===== src/rtl/bus_pkg.sv =====
// Shared definitions for the serial system bus: response codes, slave ids and
// the master-port state encoding.
package bus_pkg;

  typedef enum logic [1:0] {
    RESP_NONE  = 2'b00,
    RESP_READY = 2'b01,
    RESP_SPLIT = 2'b10,
    RESP_ERROR = 2'b11
  } resp_e;

  // Top two address bits select the slave; 00 is never decoded.
  typedef enum logic [1:0] {
    SLAVE_NONE = 2'b00,
    SLAVE_1    = 2'b01,
    SLAVE_2    = 2'b10,
    SLAVE_3    = 2'b11
  } slave_id_e;

  typedef enum logic [2:0] {
    ST_IDLE,
    ST_REQ,
    ST_ADDR,
    ST_WDATA,
    ST_WAIT,
    ST_RDATA,
    ST_SPLIT_WAIT,
    ST_DONE
  } state_e;

endpackage


===== src/rtl/bus_master_port_if.sv =====
// Client request/response handshake plus arbiter and serial bus wires seen by
// one bus master port.
interface bus_master_port_if #(
  parameter int ADDR_W = 14,
  parameter int DATA_W = 8
);
  logic              req_valid;
  logic              req_ready;
  logic              req_write;
  logic [ADDR_W-1:0] req_addr;
  logic [DATA_W-1:0] req_wdata;
  logic              resp_valid;
  logic              resp_err;
  logic [DATA_W-1:0] resp_rdata;
  logic              from_arb_grant;
  logic              to_arb_req_bus;
  logic              to_arb_bus_util;
  logic              to_addr_bus;
  logic              to_wdata_bus;
  logic              from_rdata_bus;
  logic [1:0]        from_response_bus;

  modport master (
    input  req_valid, req_write, req_addr, req_wdata,
    input  from_arb_grant, from_rdata_bus, from_response_bus,
    output req_ready, resp_valid, resp_err, resp_rdata,
    output to_arb_req_bus, to_arb_bus_util, to_addr_bus, to_wdata_bus
  );

  modport slave (
    output req_valid, req_write, req_addr, req_wdata,
    output from_arb_grant, from_rdata_bus, from_response_bus,
    input  req_ready, resp_valid, resp_err, resp_rdata,
    input  to_arb_req_bus, to_arb_bus_util, to_addr_bus, to_wdata_bus
  );
endinterface


===== src/rtl/bit_serialiser.sv =====
// Parallel-load, MSB-first shifter. The output is the register MSB, so it
// reads 0 whenever nothing is loaded or every bit has been shifted out.
module bit_serialiser #(
  parameter int WIDTH = 8
) (
  input  logic             clk,
  input  logic             reset,
  input  logic             load,
  input  logic             shift,
  input  logic             clear,
  input  logic [WIDTH-1:0] data,
  output logic             bit_out,
  output logic             last
);
  localparam int CNT_W = $clog2(WIDTH);

  logic [WIDTH-1:0] shreg;
  logic [CNT_W-1:0] cnt;
  logic             busy;

  assign bit_out = shreg[WIDTH-1];
  assign last    = busy && (cnt == CNT_W'(WIDTH - 1));

  always_ff @(posedge clk) begin
    if (!reset || clear) begin
      shreg <= '0;
      cnt   <= '0;
      busy  <= 1'b0;
    end else if (load) begin
      shreg <= data;
      cnt   <= '0;
      busy  <= 1'b1;
    end else if (shift && busy) begin
      shreg <= {shreg[WIDTH-2:0], 1'b0};
      if (last) begin
        busy <= 1'b0;
        cnt  <= '0;
      end else begin
        cnt <= cnt + CNT_W'(1);
      end
    end
  end

endmodule


===== src/rtl/bus_master_port.sv =====
// Master-side serial bus port: turns one parallel client request into an
// arbitrated serial address/data transfer, including SPLIT release and resume.
module bus_master_port
  import bus_pkg::*;
#(
  parameter int ADDR_W  = 14,
  parameter int DATA_W  = 8,
  parameter int TIMEOUT = 255
) (
  input  logic              clk,
  input  logic              reset,
  bus_master_port_if.master bus
);
  localparam int FRAME_W = ADDR_W + 1;
  localparam int RCNT_W  = $clog2(DATA_W);

  state_e              state;
  logic                req_ready_q;
  logic                arb_req_q;
  logic                util_q;
  logic                resp_valid_q;
  logic                resp_err_q;
  logic [DATA_W-1:0]   resp_rdata_q;

  logic                wr_q;
  logic [FRAME_W-1:0]  frame_q;
  logic [DATA_W-1:0]   wdata_q;
  logic [DATA_W-2:0]   rshift_q;
  logic [RCNT_W-1:0]   rcnt_q;
  logic [7:0]          tcnt_q;

  resp_e               resp;
  logic                grant;
  logic                addr_bit, addr_last, wdata_bit, wdata_last;
  logic                addr_load, wdata_load, ser_clear;

  assign resp  = resp_e'(bus.from_response_bus);
  assign grant = bus.from_arb_grant;

  // A lost grant mid-frame must silence the buses on the same edge the
  // transaction is abandoned; clear outranks load inside the serialiser.
  assign addr_load  = (state == ST_REQ) && grant;
  assign wdata_load = (state == ST_ADDR) && addr_last && wr_q;
  assign ser_clear  = ((state == ST_ADDR) || (state == ST_WDATA)) && !grant;

  bit_serialiser #(.WIDTH(FRAME_W)) u_addr_ser (
    .clk     (clk),
    .reset   (reset),
    .load    (addr_load),
    .shift   (state == ST_ADDR),
    .clear   (ser_clear),
    .data    (frame_q),
    .bit_out (addr_bit),
    .last    (addr_last)
  );

  bit_serialiser #(.WIDTH(DATA_W)) u_wdata_ser (
    .clk     (clk),
    .reset   (reset),
    .load    (wdata_load),
    .shift   (state == ST_WDATA),
    .clear   (ser_clear),
    .data    (wdata_q),
    .bit_out (wdata_bit),
    .last    (wdata_last)
  );

  assign bus.req_ready       = req_ready_q;
  assign bus.to_arb_req_bus  = arb_req_q;
  assign bus.to_arb_bus_util = util_q;
  assign bus.to_addr_bus     = addr_bit;
  assign bus.to_wdata_bus    = wdata_bit;
  assign bus.resp_valid      = resp_valid_q;
  assign bus.resp_err        = resp_err_q;
  assign bus.resp_rdata      = resp_rdata_q;

  // NOTE: sequential state is only ever updated with <=, including from this
  // task, so every branch sees the pre-edge values of all registers.
  task automatic finish_txn(input logic err);
    state        <= ST_DONE;
    resp_valid_q <= 1'b1;
    resp_err_q   <= err;
    arb_req_q    <= 1'b0;
    util_q       <= 1'b0;
  endtask

  always_ff @(posedge clk) begin
    if (!reset) begin
      state        <= ST_IDLE;
      req_ready_q  <= 1'b1;
      arb_req_q    <= 1'b0;
      util_q       <= 1'b0;
      resp_valid_q <= 1'b0;
      resp_err_q   <= 1'b0;
      resp_rdata_q <= '0;
      wr_q         <= 1'b0;
      frame_q      <= '0;
      wdata_q      <= '0;
      rshift_q     <= '0;
      rcnt_q       <= '0;
      tcnt_q       <= '0;
    end else begin
      resp_valid_q <= 1'b0;
      unique case (state)
        ST_IDLE: begin
          if (bus.req_valid && req_ready_q) begin
            wr_q        <= bus.req_write;
            frame_q     <= {bus.req_write, bus.req_addr};
            wdata_q     <= bus.req_wdata;
            rshift_q    <= '0;
            rcnt_q      <= '0;
            tcnt_q      <= '0;
            req_ready_q <= 1'b0;
            arb_req_q   <= 1'b1;
            state       <= ST_REQ;
          end
        end

        ST_REQ: begin
          if (grant) begin
            util_q <= 1'b1;
            state  <= ST_ADDR;
          end
        end

        ST_ADDR: begin
          if (!grant) begin
            finish_txn(1'b1);
          end else if (addr_last) begin
            tcnt_q <= '0;
            state  <= wr_q ? ST_WDATA : ST_WAIT;
          end
        end

        ST_WDATA: begin
          if (!grant) begin
            finish_txn(1'b1);
          end else if (wdata_last) begin
            tcnt_q <= '0;
            state  <= ST_WAIT;
          end
        end

        // SPLIT is checked first: an arbiter revoking the grant together
        // with SPLIT is a legitimate release, not a grant loss.
        ST_WAIT, ST_RDATA: begin
          if (resp == RESP_SPLIT) begin
            util_q <= 1'b0;
            tcnt_q <= '0;
            state  <= ST_SPLIT_WAIT;
          end else if (!grant || resp == RESP_ERROR) begin
            finish_txn(1'b1);
          end else if (resp == RESP_READY) begin
            if (state == ST_WAIT && wr_q) begin
              finish_txn(1'b0);
            end else if (rcnt_q == RCNT_W'(DATA_W - 1)) begin
              resp_rdata_q <= {rshift_q, bus.from_rdata_bus};
              finish_txn(1'b0);
            end else begin
              rshift_q <= {rshift_q[DATA_W-3:0], bus.from_rdata_bus};
              rcnt_q   <= rcnt_q + RCNT_W'(1);
              state    <= ST_RDATA;
            end
          end else if (tcnt_q == 8'(TIMEOUT - 1)) begin
            finish_txn(1'b1);
          end else begin
            tcnt_q <= tcnt_q + 8'd1;
          end
        end

        // Address was accepted before the split, so resume straight into
        // the response phase with the received bit count intact.
        ST_SPLIT_WAIT: begin
          if (grant) begin
            util_q <= 1'b1;
            state  <= (rcnt_q != '0) ? ST_RDATA : ST_WAIT;
          end
        end

        ST_DONE: begin
          req_ready_q <= 1'b1;
          state       <= ST_IDLE;
        end

        default: state <= ST_IDLE;
      endcase
    end
  end

endmodule


===== src/flat_wrapper.sv =====
// flat-port wrapper written by rule: the top's interface ports become plain ports
module bus_master_port_flat import bus_pkg::*;
#(
  parameter int ADDR_W  = 14,
  parameter int DATA_W  = 8,
  parameter int TIMEOUT = 255
)
  (clk, reset, bus_req_valid, bus_req_write, bus_req_addr, bus_req_wdata, bus_from_arb_grant, bus_from_rdata_bus, bus_from_response_bus, bus_req_ready, bus_resp_valid, bus_resp_err, bus_resp_rdata, bus_to_arb_req_bus, bus_to_arb_bus_util, bus_to_addr_bus, bus_to_wdata_bus);
  bus_master_port_if #(.ADDR_W(ADDR_W), .DATA_W(DATA_W)) bus_i ();
  input  logic clk;
  input  logic reset;
  input wire logic [$bits(bus_i.req_valid)-1:0] bus_req_valid;
  input wire logic [$bits(bus_i.req_write)-1:0] bus_req_write;
  input wire logic [$bits(bus_i.req_addr)-1:0] bus_req_addr;
  input wire logic [$bits(bus_i.req_wdata)-1:0] bus_req_wdata;
  input wire logic [$bits(bus_i.from_arb_grant)-1:0] bus_from_arb_grant;
  input wire logic [$bits(bus_i.from_rdata_bus)-1:0] bus_from_rdata_bus;
  input wire logic [$bits(bus_i.from_response_bus)-1:0] bus_from_response_bus;
  output wire logic [$bits(bus_i.req_ready)-1:0] bus_req_ready;
  output wire logic [$bits(bus_i.resp_valid)-1:0] bus_resp_valid;
  output wire logic [$bits(bus_i.resp_err)-1:0] bus_resp_err;
  output wire logic [$bits(bus_i.resp_rdata)-1:0] bus_resp_rdata;
  output wire logic [$bits(bus_i.to_arb_req_bus)-1:0] bus_to_arb_req_bus;
  output wire logic [$bits(bus_i.to_arb_bus_util)-1:0] bus_to_arb_bus_util;
  output wire logic [$bits(bus_i.to_addr_bus)-1:0] bus_to_addr_bus;
  output wire logic [$bits(bus_i.to_wdata_bus)-1:0] bus_to_wdata_bus;
  assign bus_i.req_valid = bus_req_valid;
  assign bus_i.req_write = bus_req_write;
  assign bus_i.req_addr = bus_req_addr;
  assign bus_i.req_wdata = bus_req_wdata;
  assign bus_i.from_arb_grant = bus_from_arb_grant;
  assign bus_i.from_rdata_bus = bus_from_rdata_bus;
  assign bus_i.from_response_bus = bus_from_response_bus;
  assign bus_req_ready = bus_i.req_ready;
  assign bus_resp_valid = bus_i.resp_valid;
  assign bus_resp_err = bus_i.resp_err;
  assign bus_resp_rdata = bus_i.resp_rdata;
  assign bus_to_arb_req_bus = bus_i.to_arb_req_bus;
  assign bus_to_arb_bus_util = bus_i.to_arb_bus_util;
  assign bus_to_addr_bus = bus_i.to_addr_bus;
  assign bus_to_wdata_bus = bus_i.to_wdata_bus;
  bus_master_port #(.ADDR_W(ADDR_W), .DATA_W(DATA_W), .TIMEOUT(TIMEOUT)) u_core (.clk(clk), .reset(reset), .bus(bus_i));
endmodule

===== config.mk =====
export PLATFORM = ihp-sg13g2
export DESIGN_NAME = bus_master_port_flat
export DESIGN_NICKNAME = d
export VERILOG_FILES = /design/src/rtl/bus_pkg.sv /design/src/rtl/bus_master_port_if.sv /design/src/rtl/bit_serialiser.sv /design/src/rtl/bus_master_port.sv /design/src/flat_wrapper.sv
export SDC_FILE = /design/constraint.sdc
export NUM_CORES = 1
export LEC_CHECK = 0
export BUFFER_PORTS_ARGS = -buffer_cell sg13g2_buf_2
export CAP_MARGIN = 30
export CORE_ASPECT_RATIO = 0.5
export CORE_MARGIN = 20
export CORE_UTILIZATION = 48
export DETAILED_ROUTE_END_ITERATION = 6
export PLACE_DENSITY = 0.76
export SETUP_SLACK_MARGIN = 0.3
export SYNTH_ARGS = -nofsm -noshare
export SYNTH_HDL_FRONTEND = slang
export SYNTH_SLANG_ARGS = --single-unit

===== constraint.sdc =====
create_clock -name clk -period 1.31 [get_ports clk]
set_input_delay 0.0655 -clock clk [delete_from_list [all_inputs] [get_ports clk]]
set_output_delay 0.0655 -clock clk [all_outputs]
set_load 0.03 [all_outputs]

===== ihp-sg13g2_excerpts/config.mk =====
# From ihp-sg13g2/config.mk (excerpt)
# The design's config.mk overrides what is set with ?=.
export DONT_USE_CELLS += \
sg13g2_lgcp_1 \
sg13g2_sighold \
sg13g2_slgcp_1 \
sg13g2_dfrbp_2
export IO_PLACER_V ?= Metal2
export IO_PLACER_H ?= Metal3
export MIN_ROUTING_LAYER    ?= Metal2
export MAX_ROUTING_LAYER    ?= Metal5

===== ihp-sg13g2_excerpts/tech.lef =====
# From ihp-sg13g2/lef/sg13g2_tech.lef (excerpt)
LAYER Metal2
  TYPE ROUTING ;
  DIRECTION VERTICAL ;
  PITCH 0.48 ;
  WIDTH 0.20 ;
END Metal2
LAYER Metal3
  TYPE ROUTING ;
  DIRECTION HORIZONTAL ;
  PITCH 0.42 ;
  WIDTH 0.20 ;
END Metal3
LAYER Metal4
  TYPE ROUTING ;
  DIRECTION VERTICAL ;
  PITCH 0.48 ;
  WIDTH 0.20 ;
END Metal4
LAYER Metal5
  TYPE ROUTING ;
  DIRECTION HORIZONTAL ;
  PITCH 0.42 ;
  WIDTH 0.20 ;
END Metal5
# From ihp-sg13g2/lef/sg13g2_stdcell.lef (excerpt)
SITE CoreSite
  CLASS CORE ;
  SIZE 0.48 BY 3.78 ;
END CoreSite

===== ihp-sg13g2_excerpts/setRC.tcl =====
# From ihp-sg13g2/setRC.tcl (excerpt)
# Resistance in kohm and capacitance in pF, per um of wire. Final timing uses extracted values instead.
set_layer_rc -layer Metal2 -resistance 2.53519E-03 -capacitance 1.69121E-04
set_layer_rc -layer Metal3 -resistance 1.54329E-03 -capacitance 1.82832E-04
set_layer_rc -layer Metal4 -resistance 6.31424E-04 -capacitance 1.66454E-04
set_layer_rc -layer Metal5 -resistance 6.84051E-04 -capacitance 8.57431E-05
set_wire_rc -signal -resistance 2.07259E-03 -capacitance 1.73072E-04
set_wire_rc -clock -resistance 2.48603E-03 -capacitance 1.44812E-04

===== ihp-sg13g2_excerpts/cells.lib =====
/* Excerpt of the cell library that the flow read, with its values unchanged. It holds, for a
   selection of cell families, the type with the most total area after synthesis of run 1. Some
   cells of the worst setup path after layout of run 1 are included. Delay tables are given for some
   arcs of that path. Other cells, attributes and tables are omitted. */
/* ihp-sg13g2/lib/sg13g2_stdcell_typ_1p20V_25C.lib */
library (sg13g2_stdcell_typ_1p20V_25C) {
  delay_model : table_lookup;
  capacitive_load_unit (1,pf);
  leakage_power_unit : "1pW";
  time_unit : "1ns";
  voltage_unit : "1V";
  nom_temperature : 25;
  nom_voltage : 1.2;
  operating_conditions (sg13g2_stdcell_typ_1p20V_25C) {
    process : 1;
    temperature : 25;
    voltage : 1.2;
  }
  lu_table_template (TIMING_DELAY_7x7ds1) {
    variable_1 : input_net_transition;
    variable_2 : total_output_net_capacitance;
  }
  cell (sg13g2_a21oi_1) {
    area : 9.072;
    cell_leakage_power : 114.477;
    pin (Y) {
      direction : "output";
      function : "!((A1*A2)+B1)";
      max_capacitance : 0.3;
    }
    pin (A1) {
      direction : "input";
      capacitance : 0.00301392;
    }
    pin (A2) {
      direction : "input";
      capacitance : 0.00304949;
    }
    pin (B1) {
      direction : "input";
      capacitance : 0.00287829;
    }
  }
  cell (sg13g2_dfrbpq_1) {
    area : 48.9888;
    cell_leakage_power : 510.516;
    pin (Q) {
      direction : "output";
      function : "IQ";
      max_capacitance : 0.3;
    }
    pin (CLK) {
      direction : "input";
      capacitance : 0.00276968;
    }
    pin (D) {
      direction : "input";
      capacitance : 0.00141962;
    }
    pin (RESET_B) {
      direction : "input";
      capacitance : 0.00508666;
    }
    ff (IQ,IQN) {
      clear : "RESET_B'";
      clocked_on : "CLK";
      next_state : "D";
    }
  }
  cell (sg13g2_dfrbpq_2) {
    area : 50.8032;
    pin (Q) {
      direction : "output";
      function : "IQ";
      max_capacitance : 0.6;
      timing () {
        related_pin : "CLK";
        timing_sense : non_unate;
        timing_type : rising_edge;
        cell_rise (TIMING_DELAY_7x7ds1) {
          index_1 ("0.0186, 0.0966, 0.174, 0.3294, 0.6408, 1.263, 2.5074");
          index_2 ("0.001, 0.0468, 0.078, 0.1296, 0.216, 0.36, 0.6");
          values ( \
            "0.167479, 0.239245, 0.282804, 0.354412, 0.474129, 0.673521, 1.006", \
            "0.205028, 0.276785, 0.320311, 0.392013, 0.511729, 0.711206, 1.04357", \
            "0.230715, 0.302456, 0.345941, 0.417511, 0.537241, 0.736556, 1.0695", \
            "0.269105, 0.340814, 0.384362, 0.455974, 0.575667, 0.774967, 1.10725", \
            "0.3243, 0.396061, 0.439583, 0.511148, 0.630938, 0.830225, 1.16242", \
            "0.400433, 0.47233, 0.515871, 0.587529, 0.707205, 0.906748, 1.23883", \
            "0.502744, 0.575123, 0.618683, 0.690349, 0.810033, 1.00941, 1.34157" \
          );
        }
      }
    }
    pin (CLK) {
      direction : "input";
      capacitance : 0.00277906;
    }
    pin (D) {
      direction : "input";
      capacitance : 0.00142328;
    }
    pin (RESET_B) {
      direction : "input";
      capacitance : 0.00513072;
    }
    ff (IQ,IQN) {
      clear : "RESET_B'";
      clocked_on : "CLK";
      next_state : "D";
    }
  }
  cell (sg13g2_mux2_1) {
    area : 18.144;
    cell_leakage_power : 246.339;
    pin (X) {
      direction : "output";
      function : "(!S*A0)+(S*A1)";
      max_capacitance : 0.3;
    }
    pin (A0) {
      direction : "input";
      capacitance : 0.00278055;
    }
    pin (A1) {
      direction : "input";
      capacitance : 0.00288461;
    }
    pin (S) {
      direction : "input";
      capacitance : 0.00505031;
    }
  }
  cell (sg13g2_nand2_1) {
    area : 7.2576;
    cell_leakage_power : 81.2456;
    pin (Y) {
      direction : "output";
      function : "!(A*B)";
      max_capacitance : 0.3;
    }
    pin (A) {
      direction : "input";
      capacitance : 0.00288593;
    }
    pin (B) {
      direction : "input";
      capacitance : 0.00297812;
    }
  }
  cell (sg13g2_nand2_2) {
    area : 10.8864;
    pin (Y) {
      direction : "output";
      function : "!(A*B)";
      max_capacitance : 0.6;
      timing () {
        related_pin : "A";
        timing_sense : negative_unate;
        timing_type : combinational;
        cell_fall (TIMING_DELAY_7x7ds1) {
          index_1 ("0.0186, 0.0966, 0.174, 0.3294, 0.6408, 1.263, 2.5074");
          index_2 ("0.001, 0.0468, 0.078, 0.1296, 0.216, 0.36, 0.6");
          values ( \
            "0.027759, 0.128487, 0.194985, 0.3049, 0.488909, 0.795165, 1.30555", \
            "0.0486642, 0.169885, 0.237191, 0.347275, 0.531201, 0.837848, 1.34838", \
            "0.0604594, 0.205843, 0.277278, 0.388975, 0.572965, 0.879277, 1.39052", \
            "0.0763355, 0.262417, 0.345925, 0.467489, 0.655471, 0.962134, 1.4726", \
            "0.099341, 0.346731, 0.452737, 0.598365, 0.809961, 1.12933, 1.64114", \
            "0.131764, 0.467953, 0.607116, 0.796369, 1.05556, 1.42464, 1.97195", \
            "0.178595, 0.631576, 0.82412, 1.07624, 1.41814, 1.88283, 2.53313" \
          );
        }
      }
    }
    pin (A) {
      direction : "input";
      capacitance : 0.00559162;
    }
    pin (B) {
      direction : "input";
      capacitance : 0.00571313;
    }
  }
  cell (sg13g2_nor4_2) {
    area : 21.7728;
    pin (Y) {
      direction : "output";
      function : "!(A+B+C+D)";
      max_capacitance : 0.6;
      timing () {
        related_pin : "B";
        timing_sense : negative_unate;
        timing_type : combinational;
        cell_rise (TIMING_DELAY_7x7ds1) {
          index_1 ("0.0186, 0.0966, 0.174, 0.3294, 0.6408, 1.263, 2.5074");
          index_2 ("0.001, 0.0468, 0.078, 0.1296, 0.216, 0.36, 0.6");
          values ( \
            "0.106402, 0.381209, 0.565723, 0.870422, 1.38039, 2.23012, 3.64633", \
            "0.131772, 0.407908, 0.592791, 0.898184, 1.40872, 2.25888, 3.6756", \
            "0.148284, 0.429142, 0.614416, 0.91995, 1.43094, 2.28123, 3.69725", \
            "0.171035, 0.469407, 0.655678, 0.961455, 1.47611, 2.32276, 3.73989", \
            "0.198486, 0.541047, 0.735455, 1.04524, 1.55715, 2.40812, 3.82583", \
            "0.229612, 0.652975, 0.869757, 1.19948, 1.724, 2.5772, 3.99471", \
            "0.283305, 0.82364, 1.08197, 1.45514, 2.02385, 2.90841, 4.33699" \
          );
        }
      }
    }
    pin (A) {
      direction : "input";
      capacitance : 0.00575888;
    }
    pin (B) {
      direction : "input";
      capacitance : 0.00571716;
    }
    pin (C) {
      direction : "input";
      capacitance : 0.00567206;
    }
    pin (D) {
      direction : "input";
      capacitance : 0.00553397;
    }
  }
}

=== Cells and area after synthesis of run 1, for the excerpt's cell types ===
{| class="wikitable"
|+ Instances and area
! cell !! count !! area of all instances (um^2)
|-
| dfrbpq_1 || 89 || 4360.0
|-
| nand2_1 || 74 || 537.1
|-
| a21oi_1 || 52 || 471.7
|-
| mux2_1 || 25 || 453.6
|-
| other types (26) || 297 || 2703.2
|-
| all cells || 537 || 8525.6
|}

=== Worst setup path after layout of run 1, arc by arc ===
Extracted parasitics: loads include the wires, and delays are computed at the effective capacitance, not at the whole load.

* Path type: register -> register
* Launch clock arrival: 0.2940 ns

{| class="wikitable"
|+ Arc by arc
! cell !! arc !! edges !! wire delay to the input (ns) !! slew at the input (ns) !! fanout !! load capacitance (pF) !! arc delay (ns) !! arrival at the output (ns)
|-
| dfrbpq_2 || CLK to Q || rise to rise || 0.0000 || 0.0284 || 7 || 0.0548 || 0.2547 || 0.5487
|-
| nand2b_2 || B to Y || rise to fall || 0.0009 || 0.1179 || 4 || 0.0202 || 0.1054 || 0.6551
|-
| nor4_2 || B to Y || fall to rise || 0.0002 || 0.0848 || 1 || 0.0047 || 0.1501 || 0.8054
|-
| buf_2 || A to X || rise to rise || 0.0000 || 0.1059 || 4 || 0.0251 || 0.1336 || 0.9391
|-
| buf_1 || A to X || rise to rise || 0.0006 || 0.0626 || 1 || 0.0124 || 0.1020 || 1.0417
|-
| nand2_2 || A to Y || rise to fall || 0.0002 || 0.0595 || 2 || 0.0179 || 0.0797 || 1.1216
|-
| buf_8 || A to X || fall to fall || 0.0002 || 0.0775 || 7 || 0.0506 || 0.1084 || 1.2302
|-
| nor2_1 || B to Y || fall to rise || 0.0012 || 0.0349 || 1 || 0.0091 || 0.0889 || 1.3203
|-
| nor3_1 || C to Y || rise to fall || 0.0001 || 0.0918 || 1 || 0.0047 || 0.0576 || 1.3780
|}

* Arrival time: 1.3781 ns
* Required time: 1.4863 ns
* Path slack: 0.1082 ns

==> reports/metrics.cfg, run 1 <==
[hold_path]
hp-class = in -> reg

[sta]
worst_slew_pin_slew_ns = 0.237
fanout_violations = 1
finClkSkew_ns = 0.00902
max_freq_mhz = 832
slew_viol_final = 0
period_needed_ns = 1.20
rsz0062_at_grt = true
finalSetupViolations = 0
slew_headroom_pct = 90.6
setup_tns_ns = 0
worst_slack_ns = 0.108
hold_violations = 0
hold_slack_ns = 0.122
layout_worst_path_cycle_share_pct = 91.7

[worst_setup_path]
critPathMaxFanout = 7
crit_type = reg -> reg
critical_path_required_ns = 1.49
start_kind = register
cp.arrival_ns = 1.38
r2r_setup_slack_ns = 0.11
end_kind = register

[global_route]
grt_pass1_vias = 4494
grt_usage_pct = 7.84
grt_pass1_wl_um = 28000
grt_max_degree = 17
antenna_found_initial = 0
grt_overflow_total = 0

[cells_and_area]
drive_gt1_share_pct = 26.1
final_net_count = 848
syn_to_final_growth_pct = 47.7
final_cell_count_no_fill = 831
diodes = 0
post-route-util_pct = 73.8
final_common_cell = buf_1
layout_common_cells = 99 x buf_1, 89 x tiehi, 75 x dfrbpq_1

[synthesis]
synth_comb_area_leader = simple AND/OR/NAND/NOR gates
synth.cell_area_mm2 = 0.00853
ys_seq_area_share_pct = 51.1
synthesis.instances = 537
synth_warnings = 1
synth_compound_area_share_pct = 12.1
ys_ff_latch = 89
synthXorXnorAreaFrac_pct = 0.511
yosysUniqueCellTypes = 30
synth_simple_gate_area_share_pct = 25.5
synth_area_per_cell_um2 = 15.9
synthMuxAreaShare_pct = 5.32

[drt]
num_vias = 4846
post_drt_via_cell_ratio = 5.83
first_iter_violations = 377
ant_nets = 0
wl_metal3_um = 7740
wl_metal2_um = 10700
routed_wirelength_um = 19800
drcViolationCount = 0
first_pass_iters = 5
wl_metal4_um = 1230
wl_per_cell_um = 23.8

[placed_design]
dpl.hpwl_um = 11800
place_congestion = 0.473
port_buffers = 44
dp_slack_ns = 0.0515
dp.cells = 684

[floorplan]
start_util_pct = 49.9
die_x_um = 228
die_h_um = 134
row_count = 24
ios = 45
core_area_mm2 = 0.0171
fp.dieArea_mm2 = 0.0307
taps = 0

[power]
peakVddDrop_mv = 11.1
leakage_nw = 397
power_density_mw_per_mm2 = 749

[outcome]
outcome = finished, violations left
violations = max-fanout violations

[clocking]
cts_root_buf = buf_8
cts_buffers = 17
clk_path_buf_depth = 2
path_clk_slew_ns = 0.03
htreeDepth = 4
clkSinkCount = 89
insertion_delay_ns = 0.30
tritoncts = done

[job]
maxCapViolCount = 0

[timing repair]
item | CTS | global route
resized for setup | 79 | 73
pin swaps | 37 | 36
hold endpoints to repair | 27 | 0
endpoints found under the setup margin | 87 | 89
hold buffers | 25 | 0
setup buffers | 56 | 34
[registers in the layout, indices dropped and copies added, names as in the netlist, 4 cells and up]
register	cells
u_core.u_addr_ser.shreg	15
u_core.frame_q	15
u_core.bus.resp_rdata	8
u_core.rshift_q	7
u_core.u_addr_ser.cnt	4
u_core.wdata_q	8
u_core.u_wdata_ser.shreg	8
u_core.tcnt_q	8
[path summary, 6_finish.rpt]
| path | start | to | depth (start not counted) |
|---|---|---|---|
| worst max register to register | u_core.state[1] | u_core.u_wdata_ser.shreg[3] | 8 |
| worst max-delay path | u_core.state[1] | u_core.u_wdata_ser.shreg[3] | 8 |
| worst min register to register | u_core.bus.resp_err | u_core.bus.resp_err | 2 |
| worst min-delay path | bus_req_valid | u_core.bus.req_ready | 4 |
[area by class of cell]
class / instances / area (um2)
Timing Repair Buffer: 218 / 2520
Fill cell: 663 / 4470
Sequential cell: 89 / 4390
Inverter: 17 / 92.5
Multi-Input combinational cell: 386 / 4100
Clock buffer: 25 / 807
Clock inverter: 7 / 38.1
Tie cell: 89 / 646
[where the power goes]
part,switching (mW),internal (mW),total [mW]
clock,0.899,1.91,2.81
combinational,1.18,1.19,2.37
sequential,0.152,4.09,4.25
total,2.23,7.20,9.43
[metrics by stage]
step	area, um2	power (mW)
2_1_floorplan	9390	5.29
3_3_place_gp	9760	5.61
3_5_place_dp	9760	5.64
4_1_cts	11900	8.94
5_1_grt	12600	9.73
6_report	12600	9.43
[synth_stat cells]
cell      count  area (um2)
and2_1       18         163
dfrbpq_1     89        4360
inv_1        17        92.5
nor4_1        9        98.0
buf_1        27         196
nor3_1       37         336
nor2b_1      16         145
xnor2_1       1        14.5
or3_1         2        25.4
or4_1         2        29.0
o21ai_1      27         245
a22oi_1       7        75.9
tiehi         1        7.26
mux2_1       25         454
nor3_2        3        49.0
nand2b_1      9        81.6
nor2_1       52         377
a221oi_1     10         145
and3_1        3        38.1
buf_4         3        43.5
nand3_1      20         181
a21oi_1      52         472
a21o_1        6        76.2
nand3b_1      4        50.8
nand2_1      74         537
or2_1         2        18.1
xor2_1        2        29.0
a21oi_2       1        14.5
nand4_1       4        43.5
buf_2        14         127
[worst max-delay path: stages (launching register included)]
cell and delay, ns:
dfrbpq_2 0.25, nand2b_2 0.11, nor4_2 0.15, buf_2 0.13, buf_1 0.10, nand2_2 0.08
buf_8 0.11, nor2_1 0.09, nor3_1 0.06
[cell families (layout without fill, tap and decap cells)]
logic type                Yosys count  count (layout)
other                               1              89
AOI/OAI and AO/OA                 103             103
buffers and inverters              61             267
and+or+nand+nor                   255             255
xor gates and xnor gates            3               3
DFF                                89              89
muxes                              25              25
[per-layer routing]
layer	global-route usage, %	vias to the layer above	part of all wire [%]
Metal5	0	-	0.43
Metal4	0.0442	11	6.2
Metal1	-	2405	-
Metal3	11.6	236	39
Metal2	20.9	2194	54
No activity file was read; power rests on OpenSTA's default activity.
==> inputs of run 2 (changes only) <==
--- a/config.mk
+++ b/config.mk
@@ -15,4 +15,5 @@
 export SETUP_SLACK_MARGIN = 0.3
 export SYNTH_ARGS = -nofsm -noshare
 export SYNTH_HDL_FRONTEND = slang
+export SYNTH_HIERARCHICAL = 1
 export SYNTH_SLANG_ARGS = --single-unit
==> run 2 against run 1 <==
Against the previous run:
- the flow finishes with violations (max-fanout violations, negative setup slack)
- non-clock buffer count up 13
- sequential cell count unchanged
- cell area up 5.1%
- clock skew down 0.0034 ns
- synthesized cell count down 1.7%
- synthesized area up 1.4%
- critical path depth up 7
- fmax down 22%
- register-to-register slack worse by 0.35 ns
- die area up 1.0%
- via count up 13%
- critical path type unchanged
- largest power group unchanged
==> reports/metrics.cfg, run 2 <==
[synthesis]
yosys-top-cells-area = dfrbpq_1 50%, a21oi_1 9.6%, nand2_1 5.9%, o21ai_1 3.9%, and3_1 2.6%
synth_area_per_cell_um2 = 16.4  ; +3.1%
yosys.area.top_type_share_pct = 50.5  ; -0.69 points
synth_commonest_cells = 91 x a21oi_1, 89 x dfrbpq_1, 70 x nand2_1
ys_ff_latch = 89  ; unchanged
synthFlopType = dfrbpq_1
yosysUniqueCellTypes = 35  ; +17%
ys_seq_area_share_pct = 50.5  ; -0.69 points
synth.cell_area_mm2 = 0.00864  ; +1.4%
synth_area_leader_cell = dfrbpq_1
synth.most_common_cell = a21oi_1
synthesis.instances = 528  ; -1.7%
synth_warnings = 6  ; +5

[clocking]
path_clk_slew_ns = 0.03  ; about the same
clkSinkCount = 89  ; unchanged
htreeDepth = 4  ; unchanged
tritoncts = done
cts_root_buf = buf_8
clk_path_buf_depth = 2  ; unchanged
cts_buffers = 17  ; unchanged
insertion_delay_ns = 0.30  ; about the same

[cells_and_area]
drive_gt1_share_pct = 36.9  ; +11 points
largest_register = u_core/u_addr_ser/shreg
final_net_count = 858  ; +1.2%
final_common_cell = buf_1
diodes = 0  ; unchanged
register_area_mm2 = 0.00438  ; about the same
post-route-util_pct = 76.9  ; +3.2 points
syn_to_final_growth_pct = 53.1
largest_reg_flops = 15
reg_top3 = u_core/u_addr_ser/shreg: 15 flops, u_core/frame_q: 14 flops
multi_input_area_mm2 = 0.00444  ; +8.3%
layout_common_cells = 93 x buf_1, 89 x tiehi, 77 x dfrbpq_1
fillers = 584  ; -12%

[floorplan]
ios = 45  ; unchanged
row_count = 24  ; unchanged
die_h_um = 135  ; +0.48%
taps = 0  ; unchanged
core_area_mm2 = 0.0172  ; +0.77%
die_x_um = 230  ; +0.56%
fp.dieArea_mm2 = 0.0310  ; +1.0%
start_util_pct = 50.2  ; +0.30 points

[worst_setup_path]
critical_path_required_ns = 1.47  ; -0.02 ns
cp.arrival_ns = 1.71  ; +0.33 ns
start_kind = register
crit_type = reg -> reg
end_kind = register
critPathMaxFanout = 2  ; -5

[sta]
fanout_violations = 1  ; unchanged
hold_violations = 0  ; unchanged
finClkSkew_ns = 0.00558  ; -0.00344 ns
finalSetupViolations = 16  ; +16
period_needed_ns = 1.55  ; +0.346 ns
max_freq_mhz = 646  ; -22%
rsz0062_at_grt = true
layout_worst_path_cycle_share_pct = 118  ; +26 points
worst_slack_ns = -0.238  ; -0.346 ns
slew_viol_final = 0  ; unchanged
worst_slew_pin_slew_ns = 0.294  ; +0.0576 ns
slew_headroom_pct = 88.3  ; -2.3 points

[drt]
ant_nets = 0  ; unchanged
first_pass_iters = 5  ; unchanged
wl_metal4_um = 2570  ; +110%
first_iter_violations = 588  ; +56%
wl_metal2_um = 13200  ; +22%
post_drt_via_cell_ratio = 6.52  ; +12%
wl_per_cell_um = 30.6  ; +28%
drcViolationCount = 0  ; unchanged
num_vias = 5464  ; +13%
routed_wirelength_um = 25600  ; +29%
wl_metal3_um = 9860  ; +27%

[placed_design]
place_congestion = 0.476  ; +0.51%
port_buffers = 44  ; unchanged
dpl.hpwl_um = 12200  ; +3.5%

[outcome]
violations = max-fanout violations, negative setup slack
outcome = finished, violations left

[power]
leakage_nw = 387  ; -2.4%
power_density_mw_per_mm2 = 750  ; +0.13%
peakVddDrop_mv = 9.51  ; -15%
power_mw = 9.92  ; +5.2%

[global_route]
grt_usage_pct = 9.02  ; +1.2 points
grt_max_degree = 17  ; unchanged
grt_overflow_total = 0  ; unchanged
antenna_found_initial = 0  ; unchanged
grt_pass1_vias = 4882  ; +8.6%
grt_pass1_wl_um = 32200  ; +15%

[job]
maxCapViolCount = 0  ; unchanged

[hold_path]
hp-class = in -> reg

-- run 2: cell count changes after synthesis, sizes merged, moves of 8 or more --
cell,delta
a21oi,+38
and2,-9
and3,+15
buf,-8
mux2,-22
nand2b,+11
nor2,-29
nor3,-17
o21ai,+10
-- run 2: path summary, 6_finish.rpt --
| path | startpoint | endpoint | slack (ns) | cells past startpoint |
|---|---|---|---|---|
| worst max register to register | u_core/u_addr_ser/cnt[3] | u_core/u_addr_ser/cnt[0] | -0.24 | 15 |
| worst min register to register | u_core/frame_q[1] | u_core/frame_q[1] | 0.30 | 2 |
| worst min-delay path | bus_req_valid | u_core/bus.req_ready | 0.06 | 4 |
| worst max-delay path | u_core/u_addr_ser/cnt[3] | u_core/u_addr_ser/cnt[0] | -0.24 | 15 |
-- run 2: repair_timing --
| action | 4_1_cts | 5_1_grt |
|---|---|---|
| hold buffers | 25 | 0 |
| setup buffers | 56 | 22 |
| setup endpoints to repair | 87 | 89 |
| resized for setup | 128 | 105 |
| pin swaps | 65 | 49 |
| endpoints found under the hold margin | 27 | 0 |
-- run 2: where the power goes --
group	switching (mW)	total, mW	internal [mW]
Clock	0.919	2.81	1.89
Combinational	1.42	2.80	1.38
Sequential	0.185	4.31	4.13
Total	2.52	9.92	7.40
-- run 2: logic make-up (layout without fill, tap and decap cells) --
family | Yosys count | count (layout) | share of synthesized area [%]
XOR/XNOR | 3 | 3 | 0.504
AO/OA/AOI/OAI | 143 | 143 | 15.6
AND/OR/NAND/NOR | 241 | 241 | 27.0
buffers and inverters | 46 | 270 | 5.54
other | 3 | 89 | 0.252
flip-flops | 89 | 89 | 50.5
multiplexers | 3 | 3 | 0.630
-- run 2: worst max-delay path, cell delays in order (launching register included) --
cell      delay [ns]
dfrbpq_2        0.19
nand3_1         0.07
buf_1           0.09
buf_1           0.07
buf_1           0.07
buf_1           0.07
buf_1           0.07
buf_1           0.09
buf_1           0.09
buf_1           0.08
buf_1           0.08
buf_1           0.07
buf_1           0.07
buf_2           0.07
nand4_1         0.10
a21oi_1         0.12
-- run 2: per-layer routing --
metal   part of all wire [%]  GRT usage, %  vias up
Metal5                  0.12             0        -
Metal3                    38          13.0      389
Metal1                     -             -     2446
Metal2                    51          23.9     2622
Metal4                    10         0.567        7
-- run 2: stage by stage --
step                instance area [um2]  cells  setup WS [ns]  hold slack [ns]  TNS (ns)
CTS                               12400    816         0.0634           0.0549         0
global placement                  10100    706        0.00593            0.237         0
global route                      13200    838         -0.290           0.0584     -2.91
floorplan                          9520    614         0.0981            0.131         0
detailed placement                10100    706         0.0119            0.241         0
finish                            13200    838         -0.238           0.0590     -1.66
-- run 2: cell type report --
class | instances | share of cell area [%]
Clock buffer | 22 | 5.94
Clock inverter | 7 | 0.288
Inverter | 10 | 0.452
Multi-Input combinational cell | 390 | 33.6
Sequential cell | 89 | 33.1
Tie cell | 89 | 4.88
Timing Repair Buffer | 231 | 21.8
